**src/rtl/arbiter_4_2_rr.sv**
```systemverilog
// +----------------------------------------------------------------------------+
// | Module      : arbiter_4_2_rr                                               |
// | Description : 4-requester round-robin arbiter with registered binary grant |
// |               index and valid/ready handshake toward a 2-4 decoder stage.  |
// |               Define ARB_LOCK_EN to add the lock (priority hold) input.    |
// | Revision    : 1.0 - initial release                                        |
// +----------------------------------------------------------------------------+
`default_nettype none

module arbiter_4_2_rr #(
  parameter logic [1:0] START_PTR = 2'b00
) (
  input  logic       clk,
  input  logic       rst_n,
  input  logic [3:0] req,
  input  logic       grant_ready,
`ifdef ARB_LOCK_EN
  input  logic       lock,
`endif
  output logic       grant_valid,
  output logic [1:0] index
);

  typedef enum logic [0:0] {
    S_IDLE  = 1'b0,
    S_GRANT = 1'b1
  } state_t;

  state_t     r_state;
  logic [1:0] r_ptr;

  logic       w_handshake;
  logic       w_found;
  logic [1:0] w_next_ptr;
  logic [1:0] w_base;
  logic [1:0] w_win;
  logic [1:0] w_cand;
  logic       w_regrant;

  always_comb begin
    w_handshake = (r_state == S_GRANT) && grant_ready;
`ifdef ARB_LOCK_EN
    w_next_ptr  = lock ? r_ptr : index + 2'd1;
    w_regrant   = lock && req[index];
`else
    w_next_ptr  = index + 2'd1;
    w_regrant   = 1'b0;
`endif
    // On a handshake the search already starts from the pointer being written.
    w_base      = w_handshake ? w_next_ptr : r_ptr;
    w_found     = |req;
    w_win       = w_base;
    w_cand      = w_base;
    for (int k = 3; k >= 0; k--) begin
      w_cand = w_base + 2'(k);
      if (req[w_cand]) w_win = w_cand;
    end
    if (w_regrant) w_win = index;
  end

  always_ff @(posedge clk or negedge rst_n) begin
    if (!rst_n) begin
      r_state     <= S_IDLE;
      r_ptr       <= START_PTR;
      grant_valid <= 1'b0;
      index       <= 2'b00;
    end else begin
      case (r_state)
        S_IDLE: begin
          if (w_found) begin
            index       <= w_win;
            grant_valid <= 1'b1;
            r_state     <= S_GRANT;
          end
        end
        S_GRANT: begin
          // Without ready the grant is committed; req changes are ignored.
          if (grant_ready) begin
            r_ptr <= w_next_ptr;
            if (w_found) begin
              index <= w_win;
            end else begin
              grant_valid <= 1'b0;
              r_state     <= S_IDLE;
            end
          end
        end
        default: begin
          r_state     <= S_IDLE;
          grant_valid <= 1'b0;
        end
      endcase
    end
  end

endmodule

`default_nettype wire

```
**config.mk**
```make
export PLATFORM = asap7
export DESIGN_NAME = arbiter_4_2_rr
export DESIGN_NICKNAME = d
export VERILOG_FILES = /design/src/rtl/arbiter_4_2_rr.sv
export SDC_FILE = /design/constraint.sdc
export NUM_CORES = 1
export LEC_CHECK = 0
export BUFFER_PORTS_ARGS = -buffer_cell BUFx2_ASAP7_75t_R
export CAP_MARGIN = 10
export CORE_MARGIN = 2.5
export CORE_UTILIZATION = 45
export CORNER = TC
export CTS_BUF_LIST = BUFx8_ASAP7_75t_R
export CTS_CLUSTER_DIAMETER = 40
export DETAILED_ROUTE_END_ITERATION = 10
export PLACE_DENSITY = 0.67
export SLEW_MARGIN = 30
export SYNTH_ARGS = -nofsm -noshare
export SYNTH_HDL_FRONTEND = slang
export SYNTH_SLANG_ARGS = --single-unit
```
**constraint.sdc**
```tcl
# times in ps, capacitances in fF
create_clock -name clk -period 610 [get_ports clk]
set_input_delay 122 -clock clk [delete_from_list [all_inputs] [get_ports clk]]
set_output_delay 122 -clock clk [all_outputs]
set_load 1 [all_outputs]
```
# Word level (Yosys, flattened, before mapping)
# Cells that the tools add are included.
dict set report word_totals {
  output_inout_bits 3
  inputBits 7
  wordCells 43
  ff_bits 6
}
dict set report op_classes {
  eq_ne 3
  n_addsub 4
  order_cmp 4
  reduce_logical 4
  n_bitwise 1
  mux 23
}
# operator n
set op_table {}
lappend op_table {{$mux 2} 7}
lappend op_table {{$lt 2x3->1 const B} 4}
lappend op_table {{$mux 1} 9}
lappend op_table {{$bmux 1 s2} 4}
lappend op_table {{$ne 2x2->1 const B} 3}
lappend op_table {{$add 2x1->2 const B} 2}
lappend op_table {{$add 2x2->2 const B} 2}
lappend op_table {{$pmux 1 s2} 2}
lappend op_table {{$pmux 2 s2} 1}
lappend op_table {{$reduce_or 4->1} 1}
lappend op_table {{$reduce_and 3->1} 1}
lappend op_table {{$reduce_and 2->1} 1}
lappend op_table {{$logic_and 1x1->1} 1}
lappend op_table {{$not 1->1} 1}

# Depth between registers and ports, before layout
# Gate-level depths: netlist of run 1.
dict set report depth {
  depth_word 12
  mapped_depth 6
  mapped_depth_nobuf 5
}

# Worst setup path before layout of run 1
# No wires, ideal clock.
dict set report synth_timing {
  path_kind {input to register}
  start {in grant_ready}
  end {reg index[1]}
  setup_time_ps 28.3
  t_arrival_ps 256.7
  path_buffers 1
  path_stages 5
  slack_ps 325.0
  required_ps 581.7
  cell_sequence {BUFx3 AND3x1 OR5x1 OA211x2 OAI22x1}
}
dict set report synth_via {
  elab_chain_cells 12
  elab_cells_between_ends 21
  classes_between {add/sub (3); eq/ne (1); mux (16); reduce/logical (1)}
}
# item line
set synth_rtl {}
lappend synth_rtl {{from (decl)} 16} ;# input logic grant_ready,
lappend synth_rtl {{$logic_and 1x1->1} 41} ;# w_handshake = (r_state == S_GRANT) && grant_ready;
lappend synth_rtl {{$mux 2} 50} ;# w_base = w_handshake ? w_next_ptr : r_ptr;
lappend synth_rtl {{$add 2x2->2} 55} ;# w_cand = w_base + 2'(k);
lappend synth_rtl {{$bmux 1 s2} 56} ;# if (req[w_cand]) w_win = w_cand;
lappend synth_rtl {{$mux 1 (not written as such)} 56}
lappend synth_rtl {{$mux 2 (4 in a row)} 56}
lappend synth_rtl {{$mux 2} {70, 80}}
lappend synth_rtl {{$mux 2} 78} ;# if (grant_ready) begin
lappend synth_rtl {{$pmux 2 s2} 68} ;# case (r_state)
lappend synth_rtl {{to (signal assigned)} 71} ;# index <= w_win;
lappend synth_rtl {{to (signal assigned)} 81} ;# index <= w_win;
lappend synth_rtl {{to (decl)} 21} ;# output logic [1:0] index
# Several ways; a longest one is shown, not always the timed one. The select of a mux whose other input is x is not followed.
# A chain may end at the register's enable or synchronous reset.

# Worst setup path in the final report of run 1
# Same ends and word-level chain as after synthesis.

==> flow_metrics.env, run 1 <==
export IMPL_drt_initial_drc_count=36
export IMPL_cts_tree="built"
export IMPL_clk_latency_ps=41
export IMPL_synth_area_leaders="DFFASRHQNx1 29%, AO21x1 6.7%, AO221x1 5.6%"
export IMPL_num_vias=635
export IMPL_ys_async_sr_fraction_pct=100
export IMPL_fin_nets=84
export IMPL_htreeDepth=1
export IMPL_die_area_um2=83.9
export IMPL_coreArea_um2=15.5
export IMPL_wl_per_cell_um=1.59
export IMPL_arrival_ps=313
export IMPL_clockBufferDepth=2
export IMPL_maxCapViolations=0
export IMPL_hp_class="flip-flop to flip-flop"
export IMPL_numPortBuffers=9
export IMPL_min_period_over_period_pct=48.0
export IMPL_start_kind="input pin"
export IMPL_power_mw=0.0714
export IMPL_leakage_nw=6.39
export IMPL_synth_seq_cells=6
export IMPL_outcome="complete, no violations"
export IMPL_required_ps=631
export IMPL_maxSlewHeadroom_pct=73.9
export IMPL_ys_top_cells_by_count="6 x AO21x1, 6 x DFFASRHQNx1, 5 x INVx1"
export IMPL_cts_inserted_buffers=3
export IMPL_routed_via_density=6.17
export IMPL_io_pins=10
export IMPL_tritoncts_num_sinks=6
export IMPL_ys_warnings_count=1
export IMPL_ir_drop_mv=2.06
export IMPL_synthFlopType="DFFASRHQNx1"
export IMPL_drv_slew=0
export IMPL_period_minus_slack_ps=293
export IMPL_grt_pass1_wl_um=271
export IMPL_worstSetupEndpointType="flip-flop"
export IMPL_hold_viol=0
export IMPL_dieWidth_um=9.16
export IMPL_area_growth_synth_to_final_pct=25.5
export IMPL_fin_skew_ps=0.556
export IMPL_cp_max_fo=12
export IMPL_cts_root_buf="BUFx8"
export IMPL_layout_setup_ws_ps=317
export IMPL_post_cts_setup_buffer_count=0
export IMPL_ant_nets=0
export IMPL_antennaDiodeCount=0
export IMPL_netlist_area_um2=7.79
export IMPL_wl_um=164
export IMPL_ys_seq_area_share_pct=29.2
export IMPL_netlist_area_leader_share_pct=29.2
export IMPL_tns_ps=0
export IMPL_grt_ovfl_total=0
export IMPL_drcViolationCount=0
export IMPL_synth_top_area_cell="DFFASRHQNx1"
export IMPL_setup_viol=0
export IMPL_synth_cell_type_count=28
export IMPL_grt_pass1_vias=570
export IMPL_hold_buffers=0
export IMPL_critPathKind="input pin to flip-flop"
export IMPL_track_usage_pct=2.52
export IMPL_pre_cts_slack_ps=272
export IMPL_syn_inst=60
export IMPL_firstDrtPassIters=3
export IMPL_avgSynthCellArea_um2=0.130
export IMPL_cts_resized=0
export IMPL_drive_gt1_share_pct=37.3
export IMPL_clkTransAtPathRegs_ps=9
export IMPL_powerDensity_nw_per_um2=7310
export IMPL_routabilityCongestion=0.488
export IMPL_die_h_um=9.16
export IMPL_tightest_slew_ps=83.4
export IMPL_timing_fmax_mhz=3420
export IMPL_core_rowCount=14
export IMPL_fin_util_pct=63.0
export IMPL_grt_max_degree=13
export IMPL_start_util_pct=50.2
export IMPL_dp_hpwl_um=135
export IMPL_rsz0062_at_grt="false"
[critical path, cell delays in order]
cell     delay [ps]
BUFx2            33
INVx2            22
OA211x2          35
OR5x1            46
OA211x2          37
OAI22x1          15
[path summary, 6_finish.rpt]
path / from / to / slack [ps] / cells past startpoint
max: grant_ready / index[1]$_DFFE_PN0P_ / 317 / 6
min: index[1]$_DFFE_PN0P_ / index[1]$_DFFE_PN0P_ / 69 / 1
max in group asynchronous: rst_n / index[1]$_DFFE_PN0P_ / 522 / 1
min in group asynchronous: rst_n / r_state$_DFF_PN0_ / 76 / 1
min reg2reg: index[1]$_DFFE_PN0P_ / index[1]$_DFFE_PN0P_ / 69 / 1
max reg2reg: r_state$_DFF_PN0_ / index[1]$_DFFE_PN0P_ / 347 / 5
[per-layer routing]
layer	part of all wire [%]	global-route usage, %	up-vias	routed length, um
M1	-	-	246	-
M2	37	4.81	353	60
M3	52	4.87	24	85
M4	4.9	0.851	12	8
M5	6.1	1.77	0	10
M6	0	0	0	0
M7	0	0	-	0
[cell usage in the layout (no fill, tap or decap), drive strengths merged, types with 2 or more instances in the layout]
cell	count
BUF	12
AO21	6
AND3	3
AND4	4
OA211	3
INV	8
NOR2	2
AO221	3
AND2	4
OAI21	2
OR4	2
DFFASRHQN	6
TIEHI	6
OA21	3
[area by class of cell]
class / count / area, um2
fillers: 92 / 5.74
repair buffers: 9 / 0.656
clock buffers: 3 / 0.525
tie cells: 6 / 0.262
inverters: 8 / 0.408
well taps: 28 / 0.816
multi-input cells: 43 / 4.83
flip-flops and latches: 6 / 2.27
[sequential cells by signal, indices dropped and copies added (netlist names)]
name	cells
r_ptr	2
grant_valid	1
index	2
r_state	1
[where the power goes]
group	internal, mW	switching, mW
combinational	0.0155	0.0137
clock	0.0165	0.00454
sequential	0.0161	0.00509
[per-stage QoR]
stage          area [um2]  hold WS, ps  std cells
3_5_place_dp         9.24         70.1        100
5_1_grt              9.77         72.0        103
3_3_place_gp         9.24         68.3        100
4_1_cts              9.77         70.2        103
2_1_floorplan        8.00         65.4         65
6_report             9.77         69.1        103
[logic make-up after synthesis]
logic type	synth area share (%)
AO/OA/AOI/OAI	34.8
XOR/XNOR	2.25
buffers and inverters	8.24
AND/OR/NAND/NOR	24.9
flip-flops	29.2
other	0.562
Power figures use the tool's default switching activity.
==> inputs of run 2 (changes only) <==
- ABC_AREA: not set -> 1
- PLACE_DENSITY: 0.67 -> 0.69
- clock period: 610 -> 269 ps (I/O delays scaled with it)
==> flow_metrics.env, run 2 <==
export IMPL_grt_pass1_wl_um=304
export IMPL_start_kind="flip-flop"
export IMPL_synth_cell_type_count=23
export IMPL_clockBufferDepth=2
export IMPL_ys_seq_area_share_pct=23.2
export IMPL_tritoncts_num_sinks=6
export IMPL_io_pins=10
export IMPL_drv_slew=0
export IMPL_pwr_share_seq_pct=16.4
export IMPL_wl_m2_um=74
export IMPL_worst_r2r_cell_count=11
export IMPL_dp_hpwl_um=160
export IMPL_clk_latency_ps=41
export IMPL_ys_top_cells_by_count="15 x INVx1, 12 x OAI21x1, 10 x AOI21x1"
export IMPL_cts_resized=0
export IMPL_track_usage_pct=2.57
export IMPL_r2r_slack_ps=-3
export IMPL_cp_max_fo=6
export IMPL_wl_m4_um=10
export IMPL_tns_ps=-2.69
export IMPL_num_vias=727
export IMPL_coreArea_um2=19.8
export IMPL_antennaDiodeCount=0
export IMPL_fill_cells=130
export IMPL_routabilityCongestion=0.473
export IMPL_leakage_nw=9.66
export IMPL_wl_um=177
export IMPL_cts_tree="built"
export IMPL_grt_pass1_vias=740
export IMPL_intPower_mw=0.153
export IMPL_clkTransAtPathRegs_ps=9
export IMPL_arrival_ps=294
export IMPL_use_m3_pct=4.98
export IMPL_rsz0062_at_grt="true"
export IMPL_comb_power_share_pct=66.0
export IMPL_ys_async_sr_fraction_pct=100
export IMPL_maxSlewHeadroom_pct=82.1
export IMPL_powerDensity_nw_per_um2=20800
export IMPL_grtUsagem2_pct=5.34
export IMPL_tightest_slew_ps=57.3
export IMPL_wl_per_cell_um=1.22
export IMPL_avgSynthCellArea_um2=0.117
export IMPL_outcome="complete, but fails checks"
export IMPL_firstDrtPassIters=2
export IMPL_min_period_over_period_pct=101
export IMPL_netlist_area_leader_share_pct=23.2
export IMPL_setup_viol=1
export IMPL_ant_nets=0
export IMPL_cts_inserted_buffers=3
export IMPL_top_usage_layer="M2"
export IMPL_synthMostInstantiatedCell="INVx1"
export IMPL_synth_seq_cells=6
export IMPL_grt_max_degree=7
export IMPL_drt_initial_drc_count=10
export IMPL_required_ps=292
export IMPL_mostFrequentLayoutCells="15 x INVx1, 13 x BUFx3, 12 x OAI21x1, 10 x AOI21x1"
export IMPL_clock_power_share_pct=17.6
export IMPL_grt_ovfl_total=0
export IMPL_switchingPower_mw=0.118
export IMPL_violations="setup timing"
export IMPL_drive_gt1_share_pct=31.9
export IMPL_dieWidth_um=9.67
export IMPL_fin_nets=122
export IMPL_hp_class="input pin to async pin"
export IMPL_synthFlopType="DFFASRHQNx1"
export IMPL_die_h_um=9.67
export IMPL_drcViolationCount=0
export IMPL_wl_m3_um=83
export IMPL_hold_viol=0
export IMPL_multi_input_area_um2=6.04
export IMPL_maxCapViolations=0
export IMPL_synth_area_leaders="DFFASRHQNx1 23%, OAI21x1 14%, AOI21x1 12%"
export IMPL_period_minus_slack_ps=272
export IMPL_numPortBuffers=9
export IMPL_worstSetupEndpointType="flip-flop"
export IMPL_hold_buffers=0
export IMPL_critPathKind="flip-flop to flip-flop"
export IMPL_mostFrequentLayoutCell="INVx1"
export IMPL_htreeDepth=1
export IMPL_whs_ps=7.60
export IMPL_layout_setup_ws_ps=-2.69
export IMPL_area_growth_synth_to_final_pct=32.9
export IMPL_timing_fmax_mhz=3680
export IMPL_die_area_um2=93.4
export IMPL_ir_drop_mv=6.47
export IMPL_syn_inst=84
export IMPL_ys_warnings_count=1
export IMPL_routed_via_density=5.01
export IMPL_fin_skew_ps=0.669
export IMPL_cts_root_buf="BUFx8"
export IMPL_final_seq_area_um2=2.27
export IMPL_start_util_pct=49.4
export IMPL_reg_top3="index: 2 flops, r_ptr: 2 flops"
export IMPL_p_sw_share_pct=43.4
export IMPL_core_rowCount=16
export IMPL_synth_top_area_cell="DFFASRHQNx1"
export IMPL_use_m4_pct=1.21
export IMPL_netlist_area_um2=9.80
[run 2: changes by cell type in the layout (fill, tap and decap cells not counted), sizes merged, moves of 2 or more]
cell   before  now
AND3        3    1
OA211       3    0
AND4        4    1
BUF        12   26
NAND2       1   11
NOR2        2    7
INV         8   19
AO221       3    0
OR4         2    0
OA21        3    1
OAI21       2   12
AND2        4    2
AOI21       1   10
[run 2: kinds of logic (layout without fill, tap and decap cells)]
family | after synthesis | in the layout | share of synthesized area (%)
DFF | 6 | 6 | 23.2
xor gates and xnor gates | 1 | 1 | 1.64
and+or+nand+nor | 25 | 25 | 25.9
buffers and inverters | 21 | 45 | 14.7
other | 1 | 6 | 0.446
AOI/OAI and AO/OA | 30 | 30 | 34.1
[run 2: what timing repair did]
item | 4_1_cts | 5_1_grt
endpoints found under the hold margin | 0 | 0
setup buffers | 1 | 0
pin swaps | 3 | 2
setup endpoints to repair | 1 | 2
[run 2: worst paths after layout]
kind	startpoint	endpoint
min in group clk	grant_valid$_DFFE_PN0P_	grant_valid$_DFFE_PN0P_
max in group asynchronous	rst_n	index[1]$_DFFE_PN0P_
setup / recovery	r_state$_DFF_PN0_	index[0]$_DFFE_PN0P_
hold reg to reg	grant_valid$_DFFE_PN0P_	grant_valid$_DFFE_PN0P_
setup reg to reg	r_state$_DFF_PN0_	index[0]$_DFFE_PN0P_
hold / removal	rst_n	index[0]$_DFFE_PN0P_
[run 2: worst max-delay path: stages, from the launching register on]
cell and delay (ps):
DFFASRHQNx1 58, BUFx6f 25, INVx6 10, NAND2x2 14
NAND2x1 19, OAI21x1 25, AOI21x1 23, NOR2x1 15
NAND2x1 14, AOI21x1 14, AND2x2 23, OAI21x1 11
[run 2: routing by layer]
layer | share of wire [%] | vias up
M1 | - | 319
M2 | 42 | 383
M3 | 47 | 19
M4 | 5.6 | 6
M5 | 4.5 | 0
M6 | 0 | 0
M7 | 0 | -
[run 2: layout make-up]
type / instances / area share (%)
clock buffer: 3 / 4.03
inverter: 19 / 8.06
multi-input combinational: 56 / 46.4
sequential: 6 / 17.5
tap: 32 / 7.17
tie: 6 / 2.02
timing repair buffer: 23 / 14.9
[run 2: metrics by stage]
step                      cells  total power, mW  worst slack, ps  utilization (%)  cell area [um2]
after floorplan              89            0.178            -7.13                -             10.0
after global placement      141            0.219            -11.6             62.6             12.4
after CTS                   145            0.273            -1.88             65.7             13.0
after global routing        145            0.283            -16.0             65.7             13.0
final                       145            0.271            -2.69             65.7             13.0
after detailed placement    141            0.221            -13.6             62.6             12.4
[run 2: power groups by stage]
stage / clock network (mW) / logic (mW) / registers (mW)
after floorplan: 0 / 0.130 / 0.0481
after global placement: 0 / 0.172 / 0.0474
after detailed placement: 0 / 0.173 / 0.0475
after CTS: 0.0479 / 0.180 / 0.0445
after global routing: 0.0490 / 0.188 / 0.0450
final: 0.0476 / 0.179 / 0.0444
